[config.mk]
export PLATFORM = ihp-sg13g2
export DESIGN_NAME = sap_memory_unit
export DESIGN_NICKNAME = d
export VERILOG_FILES = /design/src/rtl/sap_memory_unit.sv
export SDC_FILE = /design/constraint.sdc
export NUM_CORES = 1
export LEC_CHECK = 0
export BUFFER_PORTS_ARGS = -buffer_cell sg13g2_buf_1
export CORE_UTILIZATION = 60
export CTS_CLUSTER_SIZE = 8
export DETAILED_ROUTE_END_ITERATION = 7
export PLACE_DENSITY = 0.81
export SETUP_SLACK_MARGIN = 0.02
export SLEW_MARGIN = 20
export SYNTH_ARGS = -nofsm -noshare
export SYNTH_HDL_FRONTEND = slang
export SYNTH_SLANG_ARGS = --single-unit
[constraint.sdc]
create_clock -name clk -period 1.8 [get_ports clk]
set_clock_uncertainty 0.1 [all_clocks]
set_input_delay 0.36 -clock clk [delete_from_list [all_inputs] [get_ports clk]]
set_output_delay 0.36 -clock clk [all_outputs]
set_load 0.01 [all_outputs]
[src/rtl/sap_memory_unit.sv]
// SAP-1 memory stage: MAR, MDR and RAM, with a zero-latency read path onto the shared bus.
// Define PROG_LOADER_EN to add a streaming program loader that fills RAM while the CPU is held in reset.
module sap_memory_unit #(
  parameter int    ADDR_W    = 4,
  parameter int    DATA_W    = 8,
  parameter string INIT_FILE = ""
) (
  input  logic              clk,
  input  logic              rst_n,
  input  logic [DATA_W-1:0] bus_in,
  input  logic              mar_addr_load_n,
  input  logic              mar_mem_load_n,
  input  logic              ram_en_n,
  input  logic              ram_load_n,
`ifdef PROG_LOADER_EN
  input  logic              prog_valid,
  input  logic [DATA_W-1:0] prog_data,
  output logic              prog_ready,
  output logic              prog_full,
`endif
  output logic [DATA_W-1:0] bus_out,
  output logic              bus_drive,
  output logic [ADDR_W-1:0] mar_q,
  output logic              ctrl_err
);

  localparam int DEPTH = 1 << ADDR_W;

  logic [DATA_W-1:0] mem [DEPTH];
  logic [ADDR_W-1:0] mar;
  logic [DATA_W-1:0] mdr;
  logic              err_q;

  logic              ld_mar;
  logic              ld_mdr;
  logic              rd_en;
  logic              wr_en;
  logic              conflict;

  logic              mem_we;
  logic [ADDR_W-1:0] mem_waddr;
  logic [DATA_W-1:0] mem_wdata;

  // Strobes are meaningless while the CPU is held in reset.
  assign ld_mar   = rst_n & ~mar_addr_load_n;
  assign ld_mdr   = rst_n & ~mar_mem_load_n;
  assign rd_en    = rst_n & ~ram_en_n;
  assign wr_en    = rst_n & ~ram_load_n;
  assign conflict = rd_en & (wr_en | ld_mar | ld_mdr);

  assign bus_drive = rd_en;
  assign bus_out   = rd_en ? mem[mar] : '0;
  assign mar_q     = mar;
  assign ctrl_err  = err_q;

  always_ff @(posedge clk) begin
    if (!rst_n) begin
      mar   <= '0;
      mdr   <= '0;
      err_q <= 1'b0;
    end else begin
      if (ld_mar)   mar   <= bus_in[ADDR_W-1:0];
      if (ld_mdr)   mdr   <= bus_in;
      if (conflict) err_q <= 1'b1;
    end
  end

`ifdef PROG_LOADER_EN
  logic              was_running;
  logic              ptr_clear;
  logic              load_fire;
  logic [ADDR_W-1:0] ptr;
  logic [ADDR_W-1:0] load_addr;

  assign ptr_clear  = ~rst_n & was_running;
  assign prog_ready = ~rst_n & ~prog_full;
  assign load_fire  = prog_valid & prog_ready;
  // A byte accepted on the clearing edge lands at address 0, not the stale pointer.
  assign load_addr  = ptr_clear ? '0 : ptr;

  always_ff @(posedge clk) begin
    was_running <= rst_n;
    if (load_fire) begin
      ptr <= load_addr + 1'b1;
      if (load_addr == {ADDR_W{1'b1}}) prog_full <= 1'b1;
      else if (ptr_clear)              prog_full <= 1'b0;
    end else if (ptr_clear) begin
      ptr       <= '0;
      prog_full <= 1'b0;
    end
  end
`endif

  // Loader writes only in reset and the CPU path only out of reset, so they never collide.
  always_comb begin
    mem_we    = wr_en;
    mem_waddr = mar;
    mem_wdata = mdr;
`ifdef PROG_LOADER_EN
    if (load_fire) begin
      mem_we    = 1'b1;
      mem_waddr = load_addr;
      mem_wdata = prog_data;
    end
`endif
  end

  always_ff @(posedge clk) begin
    if (mem_we) mem[mem_waddr] <= mem_wdata;
  end

endmodule
== Word level (Yosys, flattened, before mapping) ==
Memory sizes are Yosys's and may differ from the RTL's. A register that Yosys moved wholly into a read port is not among the register bits.
Cells that the tools add are included.
Cells by class
  multiplexer cells: 5
  bitwise operators: 11
Operators by type and width (number)
  $mux 4: 2
  $mux 8: 1
  $and 1x1->1: 5
  $not 1->1: 4
  $mux 1: 2
  $or 1x1->1: 2
Word-level totals
  RAM bits: 128
  output and inout port bits: 14
  flip-flop bits (word level): 13
  memories kept: 1
  bits of input ports: 14
Memory list
  mem: words 16, width 8, read ports 1, clocked after Yosys merged registers in 1, write ports 1, line 29  | logic [DATA_W-1:0] mem [DEPTH];

== Logic depth before layout (Yosys ltp) ==
Gate-level depths: netlist (run 1).
  depth in word-level cells: 5
  depth in mapped cells: 8
  depth with buffers taken out: 5

== Least setup slack after synthesis (run 1) ==
OpenSTA, ideal clock, no wires.
  path type: input-to-output
  start: input port rst_n
  end: output port bus_out[2]
  buffers on the path: 2
  path slack: 0.316 ns
  data required time: 1.340 ns
  stages on the path: 7
  arrival: 1.024 ns
  path through: buf_8 nor2b_1 buf_2 nand2_2 a221oi_1 a21oi_1 o21ai_1
On the way
  word-level cells in the longest chain between the ends: 2
RTL lines
  start, declared: line 9  | input logic rst_n,
  $and 1x1->1: line 47  | assign rd_en = rst_n & ~ram_en_n;
  net bus_drive: line 22  | output logic bus_drive,
  $mux 8: line 52  | assign bus_out = rd_en ? mem[mar] : '0;
  end, declared: line 21  | output logic [DATA_W-1:0] bus_out,
The timed path passes the listed nets, and every way through them passes these cells.

==> Flow_metrics.wiki, run 1 <==
{| class="wikitable"
! Metric !! Value
|-
| Slew HR || 0.8645
|-
| Area used by multi-input combinational logic || 4797 um^2
|-
| Status || complete, but fails checks
|-
| Register-to-Register Path Depth || 4
|-
| Highest attainable clock frequency || 532.0 MHz
|-
| Number of flip-flops and latches in the synthesized netlist || 145
|-
| First-pass GRT wire length || 34890 um
|-
| Std-Cell Core Area || 20140 um^2
|-
| Number of detailed-route iterations in the first pass || 4
|-
| Post-Synthesis Cell Area || 12510 um^2
|-
| Reported max-cap violation count || 0
|-
| Final min period || 1.880 ns
|-
| Required time of the worst setup path || 1.34 ns
|-
| Routability cong. || 0.4893
|-
| Vertical die dimension || 179.4 um
|-
| Number of instances in the synthesized netlist || 520
|-
| Port Buffers || 27
|-
| GRT overflow || 0
|-
| Final setup margin || -0.07962 ns
|-
| Sequential cell area || 7109 um^2
|-
| Crit-path max FO || 5
|-
| Number of cell rows || 37
|-
| Overall via count from detail_route || 4573
|-
| Clock root cell || buf_8
|-
| Post-synthesis share of cell area spent on xor and xnor gates || 0
|-
| Kind of critical path || reg -> out
|-
| Avg Inst Size Synth || 24.06 um^2
|-
| CP peak stage delay || 0.26 ns
|-
| Post-synthesis mux area share || 0.2679
|-
| Setup repair after global routing missed its margin || yes
|-
| Compound-Gate Fraction of Synth Area || 0.03913
|-
| Syn-to-layout area delta || 25.80%
|-
| Critical Path Sink || bus_out[6]
|-
| Maximum root-to-sink buffer count || 3
|-
| Count of hold buffers inserted by post-cts repair || 0
|-
| TritonCTS sink count || 145
|-
| Final critical-path share of the clock period || 1.044
|-
| Pins over their fanout limit || 1
|-
| Worst R2R Setup Slack || 0.35 ns
|-
| Most common cell after layout, fill and taps aside || mux2_1
|-
| Insertion delay to the later sink of the worst-skew pair || 0.37 ns
|-
| Die Span X || 179.4 um
|-
| Starting DRT DRC Count || 216
|-
| Number of vias per cell || 5.978
|-
| Endpoints failing hold || 0
|-
| HPWL after detailed placement || 14850 um
|-
| Number of remaining DRC errors || 0
|-
| Post-CTS clock slew at the launch and capture registers of the worst setup and hold paths || 0.02 ns
|-
| Via count of the first global-routing pass || 4896
|-
| Critical Path Start Type || register
|-
| Data arrival time of the critical path || 1.42 ns
|-
| Per-cell routed wire length || 30.05 um
|-
| Synth Warn # || 1
|-
| CTS HTree Levels || 5
|-
| Number of buffers inserted during clock tree synthesis || 49
|-
| Startpoint of the most critical register-to-register path || mar_q[2]
|-
| Maximum number of pins on one net before global-route repair || 17
|-
| Static leakage || 415.1 nW
|-
| Clock tree from TritonCTS || built
|-
| Hold WC Path Type || in -> reg
|-
| Sum of internal, switching and leakage power || 9.168 mW
|-
| Starting density of the core || 0.6212
|-
| Simple-gate share of the synthesized area || 0.07266
|-
| Nets || 766
|-
| Count of antenna-violating nets left after detailed routing || 0
|-
| Final Max Tran Viols || 0
|-
| Commonest cells after routing, fill and taps aside || mux2_1, tiehi, dfrbpq_1
|-
| Global-route usage over all layers || 0.09743
|-
| Largest family of logic cells by synthesized area || multiplexers
|-
| Antenna violations before repair || 0
|-
| Most used DFF post-synth || dfrbpq_1
|-
| Pwr per Cell Area || 582.5 nW/um^2
|-
| Die area || 32180 um^2
|-
| Part of the Yosys area used for sequential elements || 0.5678
|-
| N_diodes || 0
|-
| Final count of negative-setup-slack endpoints || 8
|-
| Post-synth cell types || 26
|-
| Terminus of the critical flop-to-flop path || mem[13][5]
|-
| Number of well taps || 0
|-
| Routed wire length || 22990 um
|-
| Setup Total Neg Slack || -0.2984 ns
|-
| Maximum vdd drop || 9980 uV
|-
| Capturing element type of the critical path || output port
|-
| Cell type of the slowest stage on the worst timing path || mux4_1
|-
| Count of fill cells added during filler insertion || 699
|-
| Transition time at the pin with the least slew margin || 0.3396 ns
|-
| Number of placed I/O pins || 28
|-
| Critical Path, Cell by Cell || buf_8, buf_16, mux4_1, mux2_1, nand2_2, o21ai_1, buf_2
|-
| Failing checks || fanout limit, setup timing
|-
| Fraction of layout instances using a drive strength above 1 || 0.1569
|}
## through the flow
step	setup slack (ns)	instance area [um^2]	hold slack [ns]	utilization	instances
2_1_floorplan	0.3163	13560	0.1869	-	664
3_3_place_gp	0.08270	13610	0.1695	0.6756	691
3_5_place_dp	0.05895	13610	0.1779	0.6756	691
4_1_cts	-0.04629	15540	0.1157	0.7717	765
5_1_grt	-0.1657	15740	0.1147	0.7814	765
6_report	-0.07962	15740	0.1248	0.7814	765
## kinds of logic (layout without fill, tap and decap cells)
group,count (synthesis),after routing
compound gates,50,50
flops,145,145
buf+inv,59,160
other cells,1,145
simple gates,99,99
mux,166,166
## flip-flops by register name, summed over array words and instances, names as in the netlist, named ones only
register and cells:
mem 128, ctrl_err 1, mar_q 4, mdr 8
## worst max-delay path, delay by kind of cell (launching register included)
family                 cells  cell delay, ns
buffers and inverters      3            0.28
muxes                      2            0.42
DFF                        1            0.23
AOI/OAI and AO/OA          1            0.07
and+or+nand+nor            1            0.05
## timing repair
item	in CTS	in global routing
pin swaps	10	11
resized for setup	40	21
endpoints found under the setup margin	8	8
setup buffers	10	0
## layer usage
layer,wire [um],GRT usage
Metal4,975,0.0004208
Metal2,12280,0.2519
Metal5,17,0
Metal3,9720,0.1483
## cells in the mapped netlist (all sizes together) (5+ instances only)
master  instances  share of area
nand2          10         0.0061
o21ai          31          0.022
nor2           21          0.014
nand3           5         0.0036
nor2b          12         0.0096
and2           16          0.012
nand2b         27          0.020
mux4           17          0.052
buf            54          0.050
dfrbpq        145           0.57
mux2          149           0.22
a22oi          11         0.0095
a21oi           5         0.0036
inv             5         0.0022
## worst min path at each step
stage                  start  depth (start not counted)  slack, ns        to
global route        ram_en_n                          4       0.11  ctrl_err
finish              ram_en_n                          4       0.12  ctrl_err
detailed placement  ctrl_err                          2       0.18  ctrl_err
CTS                 ram_en_n                          4       0.12  ctrl_err
global placement    ctrl_err                          2       0.17  ctrl_err
floorplan           ctrl_err                          2       0.19  ctrl_err
## cell type report
type / instances / share of cell area
flip-flops and latches: 145 / 0.4517
multi-input cells: 315 / 0.3048
clock buffers: 49 / 0.09557
repair buffers: 91 / 0.07401
tie cells: 145 / 0.06687
clock inverters: 15 / 0.005188
inverters: 5 / 0.001845
## power breakdown
| part | total (mW) | switching (mW) | internal (mW) |
|---|---|---|---|
| clock | 3.82 | 1.17 | 2.66 |
| combinational | 0.580 | 0.254 | 0.325 |
| sequential | 4.76 | 0.0993 | 4.66 |
| total | 9.17 | 1.52 | 7.65 |
No activity file was read; power rests on OpenSTA's default activity.
==> run 2: changes to the inputs <==
Settings changed: CORE_UTILIZATION 60 to 45, PLACE_DENSITY 0.81 to unset.
==> run 2 against run 1 <==
Against the previous run:
- the flow still finishes with violations (fanout limit, setup timing)
- wire length fell by 5.6%
- cell area fell by 0.44%
- worst setup slack got worse by 0.0052 ns
- global-route usage fell by 2.4 points
- via count fell by 4.7%
- sequential share of layout area rose by 0.20 points
- utilization fell by 20 points
- sequential power barely moved
- final cell count rose by 1.3%
==> Flow_metrics.wiki, run 2 (synthesized netlist as in run 1, its figures left out) <==
{| class="wikitable"
! Metric !! Value
|-
| First-pass GRT wire length || 33410 um (-4.3%)
|-
| Final design area excluding fillers || 15670 um^2 (-0.44%)
|-
| Routed wire length || 21710 um (-5.6%)
|-
| Syn-to-layout area delta || 25.25%
|-
| HPWL after detailed placement || 15560 um (+4.7%)
|-
| Pins over their fanout limit || 1 (unchanged)
|-
| Kind of critical path || reg -> out
|-
| Count of hold buffers inserted by post-cts repair || 0 (unchanged)
|-
| Number of cell rows || 43 (+16%)
|-
| GRT overflow || 0 (unchanged)
|-
| Static leakage || 816.2 nW (+97%)
|-
| Part of the power in the clock network || 0.417 (about the same)
|-
| Required time of the worst setup path || 1.34 ns (about the same)
|-
| Setup Total Neg Slack || -0.2613 ns (+0.03710 ns)
|-
| Final count of negative-setup-slack endpoints || 7 (-1)
|-
| Startpoint of the lowest-slack hold path || ram_en_n
|-
| Status || complete, but fails checks
|-
| Antenna violations before repair || 0 (unchanged)
|-
| Number of well taps || 0 (unchanged)
|-
| Critical Path Start Type || register
|-
| Register name with the most flops || mem
|-
| Pwr per Cell Area || 580.9 nW/um^2 (-0.29%)
|-
| Relative contribution of combinational cells to total power || 0.061 (-0.002)
|-
| Final Max Tran Viols || 0 (unchanged)
|-
| Clock tree from TritonCTS || built
|-
| Nets || 776 (+1.3%)
|-
| Via count of the first global-routing pass || 4790 (-2.2%)
|-
| Final min period || 1.885 ns (+0.005164 ns)
|-
| Data arrival time of the critical path || 1.42 ns (about the same)
|-
| Maximum vdd drop || 6322 uV (-37%)
|-
| Setup repair after global routing missed its margin || yes
|-
| Number of remaining DRC errors || 0 (unchanged)
|-
| Count of fill cells added during filler insertion || 1375 (+97%)
|-
| Sequential share of power || 0.522 (+0.002)
|-
| Final critical-path share of the clock period || 1.047 (+0.002869)
|-
| Reported max-cap violation count || 0 (unchanged)
|-
| Highest attainable clock frequency || 530.6 MHz (-0.27%)
|-
| Transition time at the pin with the least slew margin || 0.3007 ns (-0.03891 ns)
|-
| Post-CTS clock slew at the launch and capture registers of the worst setup and hold paths || 0.02 ns (about the same)
|-
| Endpoints failing hold || 0 (unchanged)
|-
| Most common cell after layout, fill and taps aside || mux2_1
|-
| Count of antenna-violating nets left after detailed routing || 0 (unchanged)
|-
| Area after detailed placement || 13660 um^2 (+0.39%)
|-
| Maximum number of pins on one net before global-route repair || 17 (unchanged)
|-
| Port Buffers || 27 (unchanged)
|-
| Failing checks || fanout limit, setup timing
|-
| Largest register FFs || 128 (unchanged)
|-
| Power spent charging and discharging nets || 1.468 mW (-3.5%)
|-
| Number of detailed-route iterations in the first pass || 4 (unchanged)
|-
| Slew HR || 0.8801 (+0.01552)
|-
| Number of buffers inserted during clock tree synthesis || 49 (unchanged)
|-
| Routability cong. || 0.4866 (-0.55%)
|-
| N_diodes || 0 (unchanged)
|-
| Die Span X || 201.7 um (+12%)
|-
| Die area || 40700 um^2 (+26%)
|-
| Starting density of the core || 0.4634 (-0.1577)
|-
| Clock root cell || buf_8
|-
| Capturing element type of the critical path || output port
|-
| Final Core Density || 0.5805 (-0.2010)
|-
| TritonCTS sink count || 145 (unchanged)
|-
| Startpoint of the most critical register-to-register path || mar_q[3]
|-
| Starting DRT DRC Count || 200 (-7.4%)
|-
| Global-route usage over all layers || 0.07296 (-0.02447)
|-
| Internal power || 7.633 mW (-0.18%)
|-
| Commonest cells after routing, fill and taps aside || mux2_1, tiehi, dfrbpq_1
|-
| Number of placed I/O pins || 28 (unchanged)
|-
| Per-cell routed wire length || 28.01 um (-6.8%)
|-
| Std-Cell Core Area || 26990 um^2 (+34%)
|-
| Net Sw Frac || 0.1613 (-0.004609)
|-
| CTS HTree Levels || 5 (unchanged)
|-
| Crit-path max FO || 5 (unchanged)
|-
| Overall via count from detail_route || 4358 (-4.7%)
|-
| Maximum root-to-sink buffer count || 3 (unchanged)
|-
| Insertion delay to the later sink of the worst-skew pair || 0.37 ns (about the same)
|-
| Hold WC Path Type || in -> reg
|-
| Vertical die dimension || 201.7 um (+12%)
|-
| Fraction of layout instances using a drive strength above 1 || 0.1484 (-0.008476)
|-
| Final setup margin || -0.08478 ns (-0.005164 ns)
|-
| Number of vias per cell || 5.623 (-5.9%)
|}
-- run 2: cell types whose count changed in the layout (fill, tap and decap cells not counted), sizes merged --
cell  change
buf      +10
-- run 2: worst max-delay path, stage by stage, from the launching register on --
cell and delay (ns):
dfrbpq_2 0.23, buf_2 0.11, buf_8 0.09, buf_1 0.10, mux4_1 0.27, a21oi_1 0.09
o21ai_1 0.08, buf_2 0.09
-- run 2: stage by stage --
| step | setup WS (ns) | hold slack (ns) | total power [mW] | std cells |
|---|---|---|---|---|
| after floorplan | 0.3163 | 0.1869 | 5.156 | 664 |
| after detailed placement | 0.005231 | 0.1836 | 5.283 | 694 |
| after CTS | -0.07844 | 0.1238 | 9.133 | 770 |
| final | -0.08478 | 0.1346 | 9.102 | 775 |
| after global routing | -0.1784 | 0.1328 | 9.374 | 775 |
| after global placement | 0.06150 | 0.1713 | 5.268 | 694 |
-- run 2: timing repair --
action / 4_1_cts / 5_1_grt
resized for setup: 39 / 11
setup buffers: 12 / 5
setup endpoints to repair: 8 / 8
pin swaps: 12 / 6
-- run 2: worst paths after layout --
path	to	slack (ns)	depth (start not counted)
worst max-delay path	bus_out[2]	-0.08	7
worst min-delay path	ctrl_err	0.13	4
worst max register to register	mem[13][5]	0.38	4
worst min register to register	ctrl_err	0.19	2
-- run 2: power groups by stage --
stage,Clock (mW),Combinational (mW),Sequential (mW)
2_1_floorplan,0,0.412,4.74
3_3_place_gp,0,0.489,4.78
3_5_place_dp,0,0.495,4.79
4_1_cts,3.85,0.533,4.76
5_1_grt,4.00,0.601,4.77
6_report,3.80,0.551,4.75
-- run 2: metal layers --
layer,wire length (um),share of wire,GRT usage,vias to the layer above
Metal2,11550,0.53,0.1779,2000
Metal3,10010,0.46,0.1200,37
Metal4,144,0.0066,0,0
Metal1,-,-,-,2321
Metal5,0,0,0,-
-- run 2: layout make-up --
| class | instances | area (um^2) | share of cell area |
|---|---|---|---|
| sequential | 145 | 7109 | 0.4537 |
| multi-input combinational | 315 | 4799 | 0.3063 |
| clock buffer | 49 | 1504 | 0.09599 |
| timing repair buffer | 101 | 1094 | 0.06982 |
| tie | 145 | 1052 | 0.06716 |
| clock inverter | 15 | 81.65 | 0.005211 |
| inverter | 5 | 29.03 | 0.001853 |
==> run 3: changes to the inputs <==
Settings changed: PLACE_DENSITY set to 0.7.
==> run 3 against run 2 <==
Against the previous run:
- the run still ends with fanout limit, setup timing unresolved
- maximum frequency grew 0.33%
- clock power is essentially flat
- clock-buffer cell count unchanged
- total power up 0.30%
- global-route usage fell by 0.061 points
- highest routed layer is now Metal5
==> Flow_metrics.wiki, run 3 (synthesized netlist as in run 1, its figures left out) <==
{| class="wikitable"
! Metric !! Value
|-
| Reported max-cap violation count || 0 (unchanged)
|-
| Routed wire length || 21710 um (about the same)
|-
| Count of antenna-violating nets left after detailed routing || 0 (unchanged)
|-
| Number of well taps || 0 (unchanged)
|-
| Count of hold buffers inserted by post-cts repair || 0 (unchanged)
|-
| Endpoints failing hold || 0 (unchanged)
|-
| Most congested layer reported by global routing || Metal2
|-
| Number of cell rows || 43 (unchanged)
|-
| Starting density of the core || 0.4634 (unchanged)
|-
| First-pass GRT wire length || 33430 um (about the same)
|-
| Startpoint of the most critical register-to-register path || mar_q[2]
|-
| CP peak stage delay || 0.25 ns (-0.02 ns)
|-
| Critical Path, Cell by Cell || buf_1, buf_8, mux4_1, nor2b_1, a21oi_1, o21ai_1, buf_1
|-
| Number of vias per cell || 5.693 (+1.2%)
|-
| Per-cell routed wire length || 28.27 um (+0.93%)
|-
| Final Max Tran Viols || 0 (unchanged)
|-
| Failing checks || fanout limit, setup timing
|-
| Cell type of the slowest stage on the worst timing path || dfrbpq_2
|-
| Worst R2R Setup Slack || 0.48 ns (+0.10 ns)
|-
| Clock tree from TritonCTS || built
|-
| N_diodes || 0 (unchanged)
|-
| Startpoint of the lowest-slack hold path || bus_in[4]
|-
| Vertical die dimension || 201.7 um (unchanged)
|-
| Maximum vdd drop || 11310 uV (+79%)
|-
| Slew HR || 0.8723 (-0.007723)
|-
| Data arrival time of the critical path || 1.42 ns (about the same)
|-
| Most common cell after layout, fill and taps aside || mux2_1
|-
| Via count of the first global-routing pass || 4802 (+0.25%)
|-
| Setup repair after global routing missed its margin || yes
|-
| Static leakage || 835.6 nW (+2.4%)
|-
| Nets || 769 (-0.90%)
|-
| Final Core Density || 0.5792 (-0.001209)
|-
| Most used cell, CP || buf_1
|-
| Clock root cell || buf_8
|-
| Overall via count from detail_route || 4372 (+0.32%)
|-
| Setup Total Neg Slack || -0.3726 ns (-0.1113 ns)
|-
| Global-route usage over all layers || 0.07234 (-0.0006145)
|-
| Final count of negative-setup-slack endpoints || 8 (+1)
|-
| HPWL after detailed placement || 15540 um (about the same)
|-
| Final setup margin || -0.07856 ns (+0.006219 ns)
|-
| Buf+Inv Stages, Crit Path || 3 (-1)
|-
| Transition time at the pin with the least slew margin || 0.3201 ns (+0.01937 ns)
|-
| Highest attainable clock frequency || 532.3 MHz (+0.33%)
|-
| Final critical-path share of the clock period || 1.044 (-0.003455)
|-
| Commonest cells after routing, fill and taps aside || mux2_1, tiehi, dfrbpq_1
|-
| Status || complete, but fails checks
|-
| Number of detailed-route iterations in the first pass || 4 (unchanged)
|-
| Pwr per Cell Area || 583.8 nW/um^2 (+0.51%)
|-
| Top Family by Delay on Critical Path || buffers and inverters
|-
| Largest register FFs || 128 (unchanged)
|-
| Metal2 global-route usage || 0.1835 (+0.005626)
|-
| Routability cong. || 0.5137 (+5.6%)
|-
| Post-CTS clock slew at the launch and capture registers of the worst setup and hold paths || 0.02 ns (about the same)
|-
| Terminus of the critical flop-to-flop path || mem[12][5]
|-
| Register name with the most flops || mem
|-
| Number of remaining DRC errors || 0 (unchanged)
|-
| Capturing element type of the critical path || output port
|-
| Fraction of Metal3 tracks used by global routing || 0.1135 (-0.006486)
|-
| Hold WC Path Type || in -> reg
|-
| Final min period || 1.879 ns (-0.006219 ns)
|-
| Die Span X || 201.7 um (unchanged)
|-
| Syn-to-layout area delta || 24.99%
|-
| Starting DRT DRC Count || 222 (+11%)
|-
| Register-to-Register Path Depth || 4 (unchanged)
|-
| Maximum root-to-sink buffer count || 3 (unchanged)
|-
| Crit-path max FO || 5 (unchanged)
|-
| Die area || 40700 um^2 (unchanged)
|-
| Maximum number of pins on one net before global-route repair || 17 (unchanged)
|-
| Std-Cell Core Area || 26990 um^2 (unchanged)
|-
| TritonCTS sink count || 145 (unchanged)
|-
| GRT overflow || 0 (unchanged)
|-
| Kind of critical path || reg -> out
|-
| Fraction of layout instances using a drive strength above 1 || 0.1458 (-0.002554)
|-
| GRT Metal4 Usage || 0 (unchanged)
|-
| Number of buffers inserted during clock tree synthesis || 49 (unchanged)
|-
| Number of placed I/O pins || 28 (unchanged)
|-
| Insertion delay to the later sink of the worst-skew pair || 0.37 ns (about the same)
|-
| Required time of the worst setup path || 1.34 ns (about the same)
|-
| Port Buffers || 27 (unchanged)
|-
| Hold depth || 3 (-1)
|-
| Count of fill cells added during filler insertion || 1303 (-5.2%)
|-
| Antenna violations before repair || 0 (unchanged)
|-
| Worst-case hold path end point || mdr[4]
|-
| CTS HTree Levels || 5 (unchanged)
|-
| Critical Path Start Type || register
|-
| Pins over their fanout limit || 1 (unchanged)
|}
==> run 3: changes by cell type in the layout (fill, tap and decap cells not counted) <==
cell / before / now
nand2_1: 5 / 8
buf_8: 48 / 44
nand2_2: 5 / 2
nor2_2: 10 / 9
buf_4: 7 / 10
buf_1: 63 / 55
nor2_1: 11 / 12
buf_16: 17 / 19
==> run 3: worst register-to-register path, stage by stage, from the launching register on <==
cell      delay, ns
dfrbpq_1       0.25
nand2_1        0.17
nor4_1         0.13
buf_1          0.30
mux2_1         0.24
==> run 3: metal layers <==
layer,vias to the layer above,wire [um]
Metal1,2310,-
Metal2,2006,12020
Metal3,54,9469
Metal4,2,212
Metal5,-,7
==> run 3: power breakdown <==
part / internal (mW) / total (mW) / switching, mW
Clock: 2.66 / 3.83 / 1.17
Sequential: 4.66 / 4.76 / 0.0909
Combinational: 0.311 / 0.543 / 0.232
==> run 3: final cells by class <==
type	instances	area [um^2]	share of cell area
multi-input combinational	315	4785	0.3060
clock inverter	15	81.65	0.005222
inverter	5	29.03	0.001857
timing repair buffer	94	1076	0.06881
clock buffer	49	1504	0.09619
sequential	145	7109	0.4546
tie	145	1052	0.06730
==> run 3: what timing repair did <==
| item | in CTS | in global routing |
|---|---|---|
| resized for setup | 26 | 11 |
| setup buffers | 4 | 3 |
| setup endpoints to repair | 8 | 8 |
| pin swaps | 11 | 5 |
==> run 3: how the worst max path moves through the flow <==
stage | start | to | slack (ns) | cells past startpoint
6_report | register | bus_out[6] | -0.08 | 7
5_1_grt | register | bus_out[6] | -0.18 | 7
4_1_cts | register | bus_out[4] | -0.07 | 8
3_5_place_dp | ram_en_n | bus_out[6] | 0.02 | 6
3_3_place_gp | ram_en_n | bus_out[2] | 0.04 | 6
2_1_floorplan | rst_n | bus_out[2] | 0.32 | 7
==> run 3: stage by stage <==
step	cells	hold slack [ns]	worst slack [ns]	cell area, um^2	total power, mW
detailed placement	697	0.1881	0.02458	13760	5.293
global placement	697	0.1746	0.03794	13760	5.274
global route	768	0.1338	-0.1779	15640	9.380
finish	768	0.1502	-0.07856	15640	9.129
floorplan	664	0.1869	0.3163	13560	5.156
CTS	765	0.1379	-0.07387	15520	9.132
